==> src/rtl/uart_pkg.sv <==
// Shared UART types and defaults for the transmit and (future) receive paths.
package uart_pkg;

  // Transmitter FSM states; encoding is visible on the 3-bit state register.
  typedef enum logic [2:0] {
    IDLE  = 3'd0,
    FETCH = 3'd1,
    LOAD  = 3'd2,
    START = 3'd3,
    DATA  = 3'd4,
    STOP  = 3'd5
  } tx_state_t;

  // 50 MHz system clock / 115200 baud.
  localparam int UART_CLKS_PER_BIT_DEFAULT = 434;

  // Data bits per frame; matches the FIFO_Buffer word width.
  localparam int UART_DATA_W = 8;

endpackage : uart_pkg

==> src/rtl/uart_baud_counter.sv <==
// Bit-period timer: counts 0..CLKS_PER_BIT-1 and flags the last clock of
// each bit period. Held at zero while clear is high so the first bit after
// clear lasts exactly CLKS_PER_BIT clocks.
module uart_baud_counter
  import uart_pkg::*;
#(
  parameter int CLKS_PER_BIT = UART_CLKS_PER_BIT_DEFAULT
) (
  input  logic clk,
  input  logic reset,
  input  logic clear,
  output logic tick
);

  localparam int CW = (CLKS_PER_BIT > 1) ? $clog2(CLKS_PER_BIT) : 1;
  localparam logic [CW-1:0] LAST = CW'(CLKS_PER_BIT - 1);

  logic [CW-1:0] cnt_q;
  logic [CW-1:0] cnt_d;

  // Next count: wrap at the bit boundary, force to zero on clear.
  always_comb begin
    cnt_d = cnt_q;
    if (clear || (cnt_q == LAST)) begin
      cnt_d = '0;
    end else begin
      cnt_d = cnt_q + 1'b1;
    end
  end

  // Last clock of the current bit period (suppressed while cleared).
  assign tick = !clear && (cnt_q == LAST);

  // Count register with synchronous reset.
  always_ff @(posedge clk) begin
    if (reset) begin
      cnt_q <= '0;
    end else begin
      cnt_q <= cnt_d;
    end
  end

endmodule : uart_baud_counter

==> src/rtl/uart_tx_fifo_reader.sv <==
// UART transmitter that drains FIFO_Buffer: pops one byte per frame and
// sends it as start + DATA_W data bits (LSB first) + STOP_BITS stop bits.
//
// FIFO read contract: fifo_rd_en is a one-cycle pulse issued only in FETCH,
// which is entered only after fifo_empty was seen low; the FIFO presents the
// popped word on fifo_data in the following cycle (LOAD), where it is
// captured. Exactly one pop per frame.
//
// All outputs are registered and derived from the next state, so they line
// up with the state register and never glitch.
module uart_tx_fifo_reader
  import uart_pkg::*;
#(
  parameter int CLKS_PER_BIT = UART_CLKS_PER_BIT_DEFAULT,
  parameter int DATA_W       = UART_DATA_W,
  parameter int STOP_BITS    = 1
) (
  input  logic              clk,
  input  logic              reset,
  input  logic              fifo_empty,
  input  logic [DATA_W-1:0] fifo_data,
  output logic              fifo_rd_en,
  output logic              tx,
  output logic              busy,
  output logic              tx_done
);

  localparam int BW = $clog2(DATA_W + 1);
  localparam logic [BW-1:0] LAST_DATA = BW'(DATA_W - 1);
  localparam logic [BW-1:0] LAST_STOP = BW'(STOP_BITS - 1);

  tx_state_t         state_q, state_d;
  logic [DATA_W-1:0] shift_q, shift_d;
  logic [BW-1:0]     bit_cnt_q, bit_cnt_d;
  logic              tx_q, tx_d;
  logic              rd_en_q, rd_en_d;
  logic              busy_q, busy_d;
  logic              done_q, done_d;

  logic baud_clear;
  logic baud_tick;

  // Baud timer only runs inside a frame; held clear otherwise so START
  // always begins at count zero.
  assign baud_clear = (state_q != START) && (state_q != DATA) && (state_q != STOP);

  uart_baud_counter #(
    .CLKS_PER_BIT (CLKS_PER_BIT)
  ) u_baud (
    .clk   (clk),
    .reset (reset),
    .clear (baud_clear),
    .tick  (baud_tick)
  );

  // Next-state, datapath and registered-output decode.
  always_comb begin
    state_d   = state_q;
    shift_d   = shift_q;
    bit_cnt_d = bit_cnt_q;
    done_d    = 1'b0;
    rd_en_d   = 1'b0;
    busy_d    = 1'b0;
    tx_d      = 1'b1;

    case (state_q)
      IDLE: begin
        if (!fifo_empty) begin
          state_d = FETCH;
        end
      end

      FETCH: begin
        state_d = LOAD;
      end

      LOAD: begin
        shift_d   = fifo_data;
        bit_cnt_d = '0;
        state_d   = START;
      end

      START: begin
        if (baud_tick) begin
          state_d = DATA;
        end
      end

      DATA: begin
        if (baud_tick) begin
          shift_d = shift_q >> 1;
          if (bit_cnt_q == LAST_DATA) begin
            bit_cnt_d = '0;
            state_d   = STOP;
          end else begin
            bit_cnt_d = bit_cnt_q + 1'b1;
          end
        end
      end

      STOP: begin
        if (baud_tick) begin
          if (bit_cnt_q == LAST_STOP) begin
            bit_cnt_d = '0;
            done_d    = 1'b1;
            state_d   = fifo_empty ? IDLE : FETCH;
          end else begin
            bit_cnt_d = bit_cnt_q + 1'b1;
          end
        end
      end

      default: begin
        state_d = IDLE;
      end
    endcase

    rd_en_d = (state_d == FETCH);
    busy_d  = (state_d != IDLE);
    case (state_d)
      START:   tx_d = 1'b0;
      DATA:    tx_d = shift_d[0];
      default: tx_d = 1'b1;
    endcase
  end

  // State, datapath and output registers; reset aborts any frame in flight.
  always_ff @(posedge clk) begin
    if (reset) begin
      state_q   <= IDLE;
      shift_q   <= '0;
      bit_cnt_q <= '0;
      tx_q      <= 1'b1;
      rd_en_q   <= 1'b0;
      busy_q    <= 1'b0;
      done_q    <= 1'b0;
    end else begin
      state_q   <= state_d;
      shift_q   <= shift_d;
      bit_cnt_q <= bit_cnt_d;
      tx_q      <= tx_d;
      rd_en_q   <= rd_en_d;
      busy_q    <= busy_d;
      done_q    <= done_d;
    end
  end

  assign fifo_rd_en = rd_en_q;
  assign tx         = tx_q;
  assign busy       = busy_q;
  assign tx_done    = done_q;

endmodule : uart_tx_fifo_reader

==> config.mk <==
export PLATFORM = asap7
export DESIGN_NAME = uart_tx_fifo_reader
export DESIGN_NICKNAME = d
export VERILOG_FILES = /design/src/rtl/uart_pkg.sv /design/src/rtl/uart_baud_counter.sv /design/src/rtl/uart_tx_fifo_reader.sv
export SDC_FILE = /design/constraint.sdc
export NUM_CORES = 1
export LEC_CHECK = 0
export ABC_AREA = 1
export BUFFER_PORTS_ARGS = -buffer_cell BUFx2_ASAP7_75t_R
export CORE_MARGIN = 1
export CORE_UTILIZATION = 63
export CORNER = TC
export CTS_CLUSTER_DIAMETER = 30
export CTS_CLUSTER_SIZE = 10
export DETAILED_ROUTE_END_ITERATION = 8
export PLACE_DENSITY = 0.85
export SLEW_MARGIN = 20
export SYNTH_ARGS = -nofsm -noshare
export SYNTH_HDL_FRONTEND = slang
export SYNTH_HIERARCHICAL = 1
export SYNTH_MINIMUM_KEEP_SIZE = 0
export SYNTH_SLANG_ARGS = --single-unit
==> constraint.sdc <==
# times in ps, capacitances in fF
create_clock -name clk -period 990 [get_ports clk]
set_input_delay 99 -clock clk [delete_from_list [all_inputs] [get_ports clk]]
set_output_delay 99 -clock clk [all_outputs]
set_load 10 [all_outputs]
### Yosys cells after proc, flatten, opt, wreduce, memory -nomap -nowiden

Index checks and enable logic that the tools add are counted.

* RAM bits: 0
* logic and storage cells: 59
* input port bits: 11
* bits in latches: 0
* output and inout bits: 4
* ROM bits: 0
* register bits: 28
* memories kept: 0

* muxes and demuxes: 17
* eq/ne operators: 15
* $lt $le $gt $ge: 0
* reductions and logical operators: 14
* bitwise logic cells: 2
* divide/modulo/power cells: 0
* add/subtract/negate cells: 2
* $mul: 0
* shift-type cells: 0

Operators with widths (count)
* two-way mux 3 bit: 6
* one-hot mux 3 bit (6 select lines): 1
* two-way mux 4 bit: 4
* one-hot mux 8 bit (2 select lines): 1
* one-hot mux 4 bit (3 select lines): 1
* adder 9 x 1 -> 9 bit, second input constant: 1
* equality test 3 x 2 -> 1 bit, second input constant: 3
* equality test 3 bit, second input constant: 3
* equality test 9 bit, second input constant: 1
* two-way mux 8 bit: 1
* equality test 3 x 1 -> 1 bit, second input constant: 2
* inequality test 3 bit, second input constant: 2
* nonzero test 3 bit: 2
* adder 4 x 1 -> 4 bit, second input constant: 1
* equality test 4 x 3 -> 1 bit, second input constant: 1
* zero test 4 bit: 1
* inequality test 2 bit, second input constant: 2
* logical AND 1 bit: 3
* zero test 3 bit: 1
* inequality test 3 x 2 -> 1 bit, second input constant: 1
* AND reduction 3 bit: 1
* OR reduction 3 bit: 1
* two-way mux 1 bit: 2
* NOT 1 bit: 2
* 6 further kinds: 6

### Logic depth before layout (Yosys ltp)

Gate-level depths: netlist of the first run.

* depth after elaboration: 9
* mapped depth: 14
* mapped depth without buffers: 13

### Hierarchy

Netlist of the first run, hierarchy kept.

Modules (own cells, without submodules)
* uart_tx_fifo_reader: instances 1, area each 15.484 µm², cells each 132, seq. area each 5.540 µm²
* uart_baud_counter: instances 1, area each 7.203 µm², cells each 56, seq. area each 2.624 µm²

### Worst setup path after synthesis of the first run

OpenSTA, ideal clock, no wires.

* path kind: reg2reg
* start point: register state_q[1]
* end point: register tx_q, in the netlist tx
* data required time: 969.1 ps
* buffers on the path: 1
* setup time: 20.9 ps
* clock period less this slack: 363.1 ps
* stages on the path, launching flop included: 15
* setup slack: 626.9 ps
* arrival: 342.2 ps
* cells stage by stage: DFFHQNx1 INVx2 NOR2x1 INVx1 OA21x2 INVx1 AND4x1 BUFx3 NAND3x1 AOI21x1 NOR2x2 NOR2x2 NAND2x1 OAI21x1 NAND2x1

* cells in the longest elaborated chain, start to end: 9

Ends and longest elaborated chain
* from (decl): line uart_tx_fifo_reader.sv:32 `tx_state_t state_q, state_d;`
* from (signal assigned): line uart_tx_fifo_reader.sv:138 `state_q <= state_d;`
* inequality test 3 x 2 -> 1 bit or inequality test 3 bit (tied branches): line uart_tx_fifo_reader.sv:45 `assign baud_clear = (state_q != START) && (state_q != DATA) && (state_q != STOP);`
* logical AND 1 bit: line uart_tx_fifo_reader.sv:45
* logical AND 1 bit (*): line uart_tx_fifo_reader.sv:45
* net baud_clear: line uart_tx_fifo_reader.sv:40 `logic baud_clear;`
* zero test 1 bit (*): line uart_baud_counter.sv:32 `assign tick = !clear && (cnt_q == LAST);`
* logical AND 1 bit (*): line uart_baud_counter.sv:32
* net baud_tick: line uart_tx_fifo_reader.sv:41 `logic baud_tick;`
* two-way mux 3 bit, on equally long branches: line uart_tx_fifo_reader.sv:102, uart_tx_fifo_reader.sv:84, uart_tx_fifo_reader.sv:90
* one-hot mux 3 bit (6 select lines): line uart_tx_fifo_reader.sv:66 `case (state_q)`
* equality test 3 bit or equality test 3 x 2 -> 1 bit (tied branches): line uart_tx_fifo_reader.sv:120 `case (state_d)`
* one-hot mux 1 bit (2 select lines) (*): line uart_tx_fifo_reader.sv:120
* to (signal assigned): line uart_tx_fifo_reader.sv:141 `tx_q <= tx_d;`
* to (decl): line uart_tx_fifo_reader.sv:35 `logic tx_q, tx_d;`

The timed path passes the listed nets; every way through them passes the cells marked *. The select of a mux whose other input is x is not followed.
A chain may end at the register's enable or synchronous reset.

### Worst setup path after layout of the first run

Same ends and word-level chain as after synthesis.

==> results.cfg, run 1 <==
[outcome]
status = finished, final reports clean

[clock_tree]
insertion_delay_ps = 51
clock_sinks = 28
cts_hold_buf = 0
cts_setup_buffers = 0
cts-root-buf = BUFx2
cts-htree-levels = 1
clockBufferDepth = 2
clk_pin_slew_worst_paths_ps = 44
cts_tree = built
ctsResizeCount = 0
cts_buffers = 3

[route]
via_per_inst = 5.94
postRouteAntennaNets = 0
dr.pass1.iters = 3
vias = 1450
wl_per_cell_um = 1.36
route.detailed.drc = 0
wirelength_um = 333
drt_iter0_drc = 18

[sta]
period_needed_ps = 401
rsz0062_at_grt = false
slew_viol_final = 0
setup_viol = 0
fin_skew_ps = 5.04
hold_viol = 0
tns_ps = 0
timing.final.crit_share_pct = 40.5
worst_pin_slew_ps = 102
fmax_ghz = 2.49
hold_slack_ps = 64.8
setup_slack_ps = 589
max_slew_margin_pct = 68.0

[finish]
mostFrequentLayoutCell = NOR2x1
nNetsFinal = 215
drive_gt1_share_pct = 25.7
num_antenna_cells = 0
area_growth_pct = 9.77
final_cell_mix = 35 x NOR2x1, 28 x DFFHQNx1, 27 x INVx1, 19 x NAND2x1, 17 x BUFx2

[yosys]
yosysTopAreaCell = DFFHQNx1
synth-simple-area-share_pct = 34.6
syn_inst = 188
syn_area_um2 = 22.7
synth_xor_xnor_area_share_pct = 4.24
syn-num-nets = 199
synth-compound-area-share_pct = 16.6
synthTopCellsByArea = DFFHQNx1 36%, NOR2x1 13%, NAND2x1 7.3%, INVx1 5.2%, NAND3x1 4.9%
synth.top_cell.area_share_pct = 36.0
seq_area_frac_synth_pct = 36.0
synth-seq-cells = 28
synth_comb_area_leader = simple AND/OR/NAND/NOR gates
ys_types = 23
synth.avg_cell_area_um2 = 0.121
synthAdderAreaFrac_pct = 0
yosys_warnings = 33

[global_routing]
grt_max_degree = 15
use_m4_pct = 1.95
busiest_layer = M2
use_m3_pct = 14.1
overflow = 0
grt_pass1_wl_um = 583
track_usage_pct = 6.70
use_m2_pct = 14.4
grt_pass1_vias = 1463

[worst_setup_path]
required_ps = 1029
cp_max_fo = 11
critPathKind = reg2reg
critical_path_arrival_ps = 440
endpoint_kind = flip-flop
critPathLaunchType = flip-flop

[placed_design]
globalplace.congestion = 0.476
dp_hpwl_um = 268
dp_slack_ps = 596
io_buffers = 14

[power_and_ir_drop]
ir_worst_vdd_v = 0.000814
powerDensity_mw_per_mm2 = 2460
leakagePower_nw = 21.2

[floorplanning]
rows = 21
coreArea_um2 = 33.7
die_h_um = 8
initial_core_util_pct = 67.4
die_w_um = 8
io_pins = 15
dieArea_um2 = 64.0

[worst_hold_path]
min_path_type = in2reg

[run]
drv_cap = 0
==> cell families after synthesis <==
logic type      after synthesis
simple gates                 81
buf+inv                      38
compound gates               35
flops                        28
xor+xnor                      6
==> power breakdown <==
part	total [W]	internal, W	switching (W)
Clock	0.0000125	0.00000319	0.00000927
Sequential	0.0000368	0.0000354	0.00000140
Combinational	0.0000121	0.00000467	0.00000738
==> Yosys cell counts, drive strengths merged <==
library cell and number:
NOR2 39, INV 35, DFFHQN 28, NAND2 19
OA21 10, AO21 8, AND2 7, NAND3 7
AO32 6, OAI21 6, AND3 5, AOI21 4
XOR2 4, BUF 3, AND4 2, OR3 2
XNOR2 2, AOI211 1
==> critical path, stage by stage, from the launching register on <==
cell and delay [ps]:
DFFHQNx1 84, INVx2 21, NOR2x1 23, INVx1 20
OA21x2 27, INVx1 9, AND4x1 43, NAND3x1 42
AOI21x1 43, NOR2x2 22, NOR2x2 15, NAND2x1 14
OAI21x1 12, NAND2x1 12
==> stage by stage <==
| step | utilization, % | cell area (µm²) | total power [W] | instances |
|---|---|---|---|---|
| after floorplan | - | 22.7 | 0.0000485 | 188 |
| after global placement | 73.3 | 24.7 | 0.0000502 | 241 |
| after detailed placement | 73.3 | 24.7 | 0.0000504 | 241 |
| after CTS | 73.9 | 24.9 | 0.0000616 | 244 |
| after global routing | 73.9 | 24.9 | 0.0000629 | 244 |
| final | 73.9 | 24.9 | 0.0000613 | 244 |
==> flip-flops by register name, summed over array words and instances, names as in the netlist <==
register and count:
u_baud/cnt_q 9, tx_done 1, bit_cnt_q 4, busy 1, shift_q 8, fifo_rd_en 1
state_q 3, tx 1
==> per-layer routing <==
layer / up-vias / routed length, µm
M3: 64 / 168
M2: 757 / 131
M6: 0 / 0
M1: 620 / -
M4: 9 / 24
M7: - / 0
M5: 0 / 9
==> area by class of cell <==
| class | count | area [µm²] |
|---|---|---|
| flip-flops and latches | 28 | 8.16 |
| multi-input cells | 122 | 12.6 |
| well taps | 42 | 1.22 |
| fillers | 173 | 8.78 |
| repair buffers | 14 | 1.02 |
| clock buffers | 3 | 0.219 |
| inverters | 35 | 1.69 |
==> worst paths after layout <==
| kind | start | endpoint | slack (ps) | depth (start not counted) |
|---|---|---|---|---|
| setup / recovery | state_q[1] | tx | 589 | 13 |
| hold / removal | reset | bit_cnt_q[1] | 65 | 2 |
| setup reg to reg | state_q[1] | tx | 589 | 13 |
| hold reg to reg | bit_cnt_q[1] | bit_cnt_q[1] | 67 | 1 |
Power figures use the tool's default switching activity.
==> run 2: changes to the inputs <==
Settings changed: ABC_AREA 1 to 0, CORE_UTILIZATION 63 to 58, PLACE_DENSITY 0.85 to 0.8.
Clock period 990 ps to 410 ps, I/O delays scaled along.
==> results.cfg, run 2 <==
[outcome]
status = finished, final reports clean

[power_and_ir_drop]
seqPwrFrac_pct = 59.9
share_comb_of_total_power_pct = 19.3
power.clock.fraction_pct = 20.8
leakagePower_nw = 20.7
p_sw_w = 0.0000403
ir_worst_vdd_v = 0.00224
swShare_pct = 27.8
internal-power_w = 0.000105
powerDensity_mw_per_mm2 = 6370

[route]
wirelength_um = 321
route.detailed.drc = 0
vias = 1422
postRouteAntennaNets = 0
via_per_inst = 6.38
dr.pass1.iters = 2
drt_iter0_drc = 16
wl_per_cell_um = 1.44

[finish]
reg_top3 = u_baud/cnt_q (9), shift_q (8), bit_cnt_q (4)
mostFrequentLayoutCell = DFFHQNx1
final_cell_mix = 28 x DFFHQNx1, 27 x INVx1, 17 x AND2x2, 17 x BUFx2
nNetsFinal = 194
drive_gt1_share_pct = 32.6
largest_reg_flops = 9
largest-register = u_baud/cnt_q
num_antenna_cells = 0
area_growth_pct = 8.78

[floorplanning]
dieArea_um2 = 64.1
die_h_um = 8.01
die_w_um = 8.01
io_pins = 15
coreArea_um2 = 33.7
rows = 21
initial_core_util_pct = 62.1

[worst_setup_path]
critPathKind = reg2reg
cp_max_fo = 7
critPathLaunchType = flip-flop
required_ps = 466
endpoint_kind = flip-flop
rrSetupSlack_ps = 40
critical_path_arrival_ps = 425

[clock_tree]
insertion_delay_ps = 51
clk_pin_slew_worst_paths_ps = 43
cts-root-buf = BUFx2
clock_sinks = 28
cts_setup_buffers = 0
clockBufferDepth = 2
cts-htree-levels = 1
cts_buffers = 3
cts_tree = built
ctsResizeCount = 0
cts_hold_buf = 0

[yosys]
ys_dominant_reg_cell = DFFHQNx1
synthMostInstantiatedCell = DFFHQNx1
yosysTopAreaCell = DFFHQNx1
ys_types = 29
synth-seq-cells = 28
synthTopCellsByArea = DFFHQNx1 39%, AND2x2 7.1%, INVx1 5.6%, OA21x2 5.4%, NAND2x1 4.6%
seq_area_frac_synth_pct = 39.0
syn_area_um2 = 20.9
synthTopCellsByCount = 28 x DFFHQNx1, 27 x INVx1, 17 x AND2x2
synth.avg_cell_area_um2 = 0.125
yosys_warnings = 33
syn-num-nets = 179
postSynth.asyncResetShare_pct = 0
syn_inst = 168
synth.top_cell.area_share_pct = 39.0

[placed_design]
dp_hpwl_um = 245
io_buffers = 14
dp_slack_ps = 43.6
globalplace.congestion = 0.503

[sta]
period_needed_ps = 370
setup_viol = 0
hold_viol = 0
rsz0062_at_grt = false
timing.final.crit_share_pct = 90.2
setup_slack_ps = 40.4
tns_ps = 0
max_slew_margin_pct = 77.4
worst_pin_slew_ps = 72.3
slew_viol_final = 0
fmax_ghz = 2.71
fin_skew_ps = 4.49

[run]
drv_cap = 0

[global_routing]
grt_pass1_vias = 1303
grt_max_degree = 16
grt_pass1_wl_um = 535
track_usage_pct = 6.23
overflow = 0

[worst_hold_path]
min_path_type = in2reg
## run 2: cell count changes in the layout (fill, tap and decap cells not counted), sizes merged, moves of 5 or more
cell / previous run / this run
AND2: 7 / 18
INV: 35 / 28
NAND2: 19 / 11
NAND3: 7 / 0
NOR2: 39 / 7
OR3: 2 / 7
OR4: 0 / 6
## run 2: worst max-delay path, stage by stage, from the launching register on
cell and delay, ps:
DFFHQNx1 84, INVx3 23, NAND2x1 24, OA21x2 30
OR4x1 36, INVx1 22, AND5x1 47, OR4x1 20
AND4x2 42, NAND2x1 10, OA33x2 36
## run 2: metal layers
| metal | wire [µm] | GRT usage (%) |
|---|---|---|
| M7 | 0 | 0 |
| M6 | 0 | 0 |
| M5 | 7 | 2.17 |
| M4 | 20 | 1.26 |
| M3 | 161 | 12.9 |
| M2 | 132 | 14.0 |
## run 2: power by group through the flow
| stage | Combinational (W) | Sequential (W) | Clock, W |
|---|---|---|---|
| after floorplan | 0.0000247 | 0.0000902 | 0 |
| after global placement | 0.0000277 | 0.0000906 | 0 |
| after detailed placement | 0.0000278 | 0.0000907 | 0 |
| after CTS | 0.0000280 | 0.0000869 | 0.0000308 |
| after global routing | 0.0000291 | 0.0000870 | 0.0000325 |
| final | 0.0000280 | 0.0000868 | 0.0000301 |
## run 2: area by class of cell
cell class / instances / area (µm²)
Clock buffer: 3 / 0.219
Multi-Input combinational cell: 105 / 10.6
Inverter: 28 / 1.25
Timing Repair Buffer: 17 / 1.28
Tap cell: 42 / 1.22
Fill cell: 191 / 10.9
Sequential cell: 28 / 8.16
## run 2: cell families after synthesis
| logic type | count (synthesis) | synth area share (%) |
|---|---|---|
| flip-flops | 28 | 39.0 |
| AND/OR/NAND/NOR | 68 | 30.0 |
| buffers and inverters | 35 | 10.2 |
| XOR/XNOR | 2 | 1.53 |
| AO/OA/AOI/OAI | 35 | 19.2 |
## run 2: per-stage QoR
stage / total power (W) / hold slack (ps) / instances / area (µm²) / util, %
after floorplan: 0.000115 / 54.5 / 168 / 20.9 / -
after global placement: 0.000118 / 67.7 / 220 / 22.5 / 66.9
after detailed placement: 0.000118 / 68.3 / 220 / 22.5 / 66.9
after CTS: 0.000146 / 11.2 / 223 / 22.8 / 67.6
after global routing: 0.000149 / 11.2 / 223 / 22.8 / 67.6
final: 0.000145 / 12.4 / 223 / 22.8 / 67.6
## run 2: path summary, 6_finish.rpt
| check | startpoint | endpoint | cells after the start |
|---|---|---|---|
| min | reset | bit_cnt_q[3] | 2 |
| max reg2reg | state_q[2] | tx | 10 |
| min reg2reg | u_baud/cnt_q[4] | u_baud/cnt_q[4] | 2 |
| max | state_q[2] | tx | 10 |
==> run 3: changes to the inputs <==
Settings changed: CORE_MARGIN 1 to 2, GPL_TIMING_DRIVEN set to 0.
==> results.cfg, run 3 (same netlist as run 2, synthesis figures left out) <==
[sta]
hold_viol = 0
period_needed_ps = 399
setup_viol = 0
worst_pin_slew_ps = 70.7
rsz0062_at_grt = false
timing.final.crit_share_pct = 97.3
fin_skew_ps = 4.94
hold_slack_ps = 12.6
max_slew_margin_pct = 77.9
slew_viol_final = 0
fmax_ghz = 2.51
tns_ps = 0

[route]
wirelength_um = 329
route.detailed.drc = 0
wl_per_cell_um = 1.44
via_per_inst = 6.16
postRouteAntennaNets = 0
dr.pass1.iters = 4
vias = 1404
drt_iter0_drc = 36

[clock_tree]
clockBufferDepth = 2
cts-htree-levels = 1
cts_buffers = 3
cts-root-buf = BUFx2
insertion_delay_ps = 51
ctsResizeCount = 0
clk_pin_slew_worst_paths_ps = 43
clock_sinks = 28
cts_tree = built

[global_routing]
grt_max_degree = 15
overflow = 0
track_usage_pct = 4.16
grt_pass1_wl_um = 561
grt_pass1_vias = 1330

[worst_setup_path]
path_buf_inv = 3
r2r_cells = 11
cp_max_fo = 10
r2r_start = state_q[1]
path_cells = INVx1 > BUFx2 > NAND2x1 > OA21x2 > OR4x1 > INVx1 > AND5x1 > OR4x1 > AND4x2 > NAND2x1 > OA33x2
endpoint_kind = flip-flop
r2r_end = tx
critPathSlowestCell = DFFHQNx1
slowest_delay_ps = 62
critPathLaunchType = flip-flop
crit_start = state_q[1]
critical_path_arrival_ps = 454
worst-path-stages = 11
rrSetupSlack_ps = 11
required_ps = 465
cp_top_family = simple AND/OR/NAND/NOR gates
cp-endpoint = tx
critPathKind = reg2reg

[floorplanning]
rows = 21
die_h_um = 10.0
io_pins = 15
die_w_um = 10.0
dieArea_um2 = 100
initial_core_util_pct = 62.1
coreArea_um2 = 33.7

[finish]
largest_reg_flops = 9
num_antenna_cells = 0
multi_input_area_um2 = 10.6
drive_gt1_share_pct = 34.4
nNetsFinal = 199
area_growth_pct = 12.2
mostFrequentLayoutCell = DFFHQNx1
largest-register = u_baud/cnt_q
final_area_um2 = 23.5
fill_cells = 191
regArea_um2 = 8.16
reg_top3 = u_baud/cnt_q (9), shift_q (8), bit_cnt_q (4)
final_cell_mix = 28 x DFFHQNx1, 27 x INVx1, 18 x BUFx2, 17 x AND2x2

[power_and_ir_drop]
leakagePower_nw = 22.2
p_total_w = 0.000146
powerDensity_mw_per_mm2 = 6240
ir_worst_vdd_v = 0.00223

[worst_hold_path]
hp-start = reset
hold_depth = 3
min_path_type = in2reg

[run]
drv_cap = 0

[placed_design]
globalplace.congestion = 0.497
dp_hpwl_um = 254
io_buffers = 14
dpl-instance-area_um2 = 23.2

[outcome]
status = finished, final reports clean
-- run 3: per-stage QoR --
stage | setup slack, ps | util [%] | instances
floorplan | 16.1 | - | 168
global placement | -11.3 | 68.8 | 224
detailed placement | -13.5 | 68.8 | 224
CTS | 13.0 | 69.7 | 228
global route | 1.21 | 69.7 | 228
finish | 11.0 | 69.7 | 228
-- run 3: layout make-up --
| class | instances | share of cell area [%] |
|---|---|---|
| flip-flops and latches | 28 | 34.8 |
| multi-input cells | 105 | 45.2 |
| inverters | 28 | 5.34 |
| well taps | 42 | 5.22 |
| clock buffers | 3 | 0.932 |
| repair buffers | 15 | 4.72 |
| plain buffers | 7 | 3.79 |
-- run 3: worst min-delay path by stage --
stage	to	slack (ps)
after floorplan	bit_cnt_q[3]	55
after global placement	u_baud/cnt_q[4]	68
after detailed placement	u_baud/cnt_q[4]	69
after CTS	u_baud/cnt_q[0]	12
after global routing	u_baud/cnt_q[0]	11
final	u_baud/cnt_q[0]	13
-- run 3: report_power, final --
group / internal (W) / total (W) / switching (W)
registers: 0.0000850 / 0.0000860 / 0.00000104
logic: 0.0000134 / 0.0000305 / 0.0000171
clock network: 0.00000771 / 0.0000299 / 0.0000222
total: 0.000106 / 0.000146 / 0.0000404
-- run 3: worst register-to-register path: stages, from the launching register on --
cell	delay, ps
DFFHQNx1	62
INVx1	32
BUFx2	43
NAND2x1	20
OA21x2	31
OR4x1	36
INVx1	23
AND5x1	49
OR4x1	20
AND4x2	42
NAND2x1	11
OA33x2	36
-- run 3: what timing repair did --
item                                    4_1_cts  5_1_grt
hold buffers                                  0        0
endpoints found under the setup margin        3        0
setup buffers                                 1        0
-- run 3: layer usage --
metal / wire length [µm] / vias up / track usage (%)
M2: 140 / 736 / 9.40
M1: - / 609 / -
M3: 156 / 51 / 8.01
M5: 8 / 0 / 1.34
M7: 0 / - / 0
M4: 23 / 8 / 1.39
M6: 0 / 0 / 0
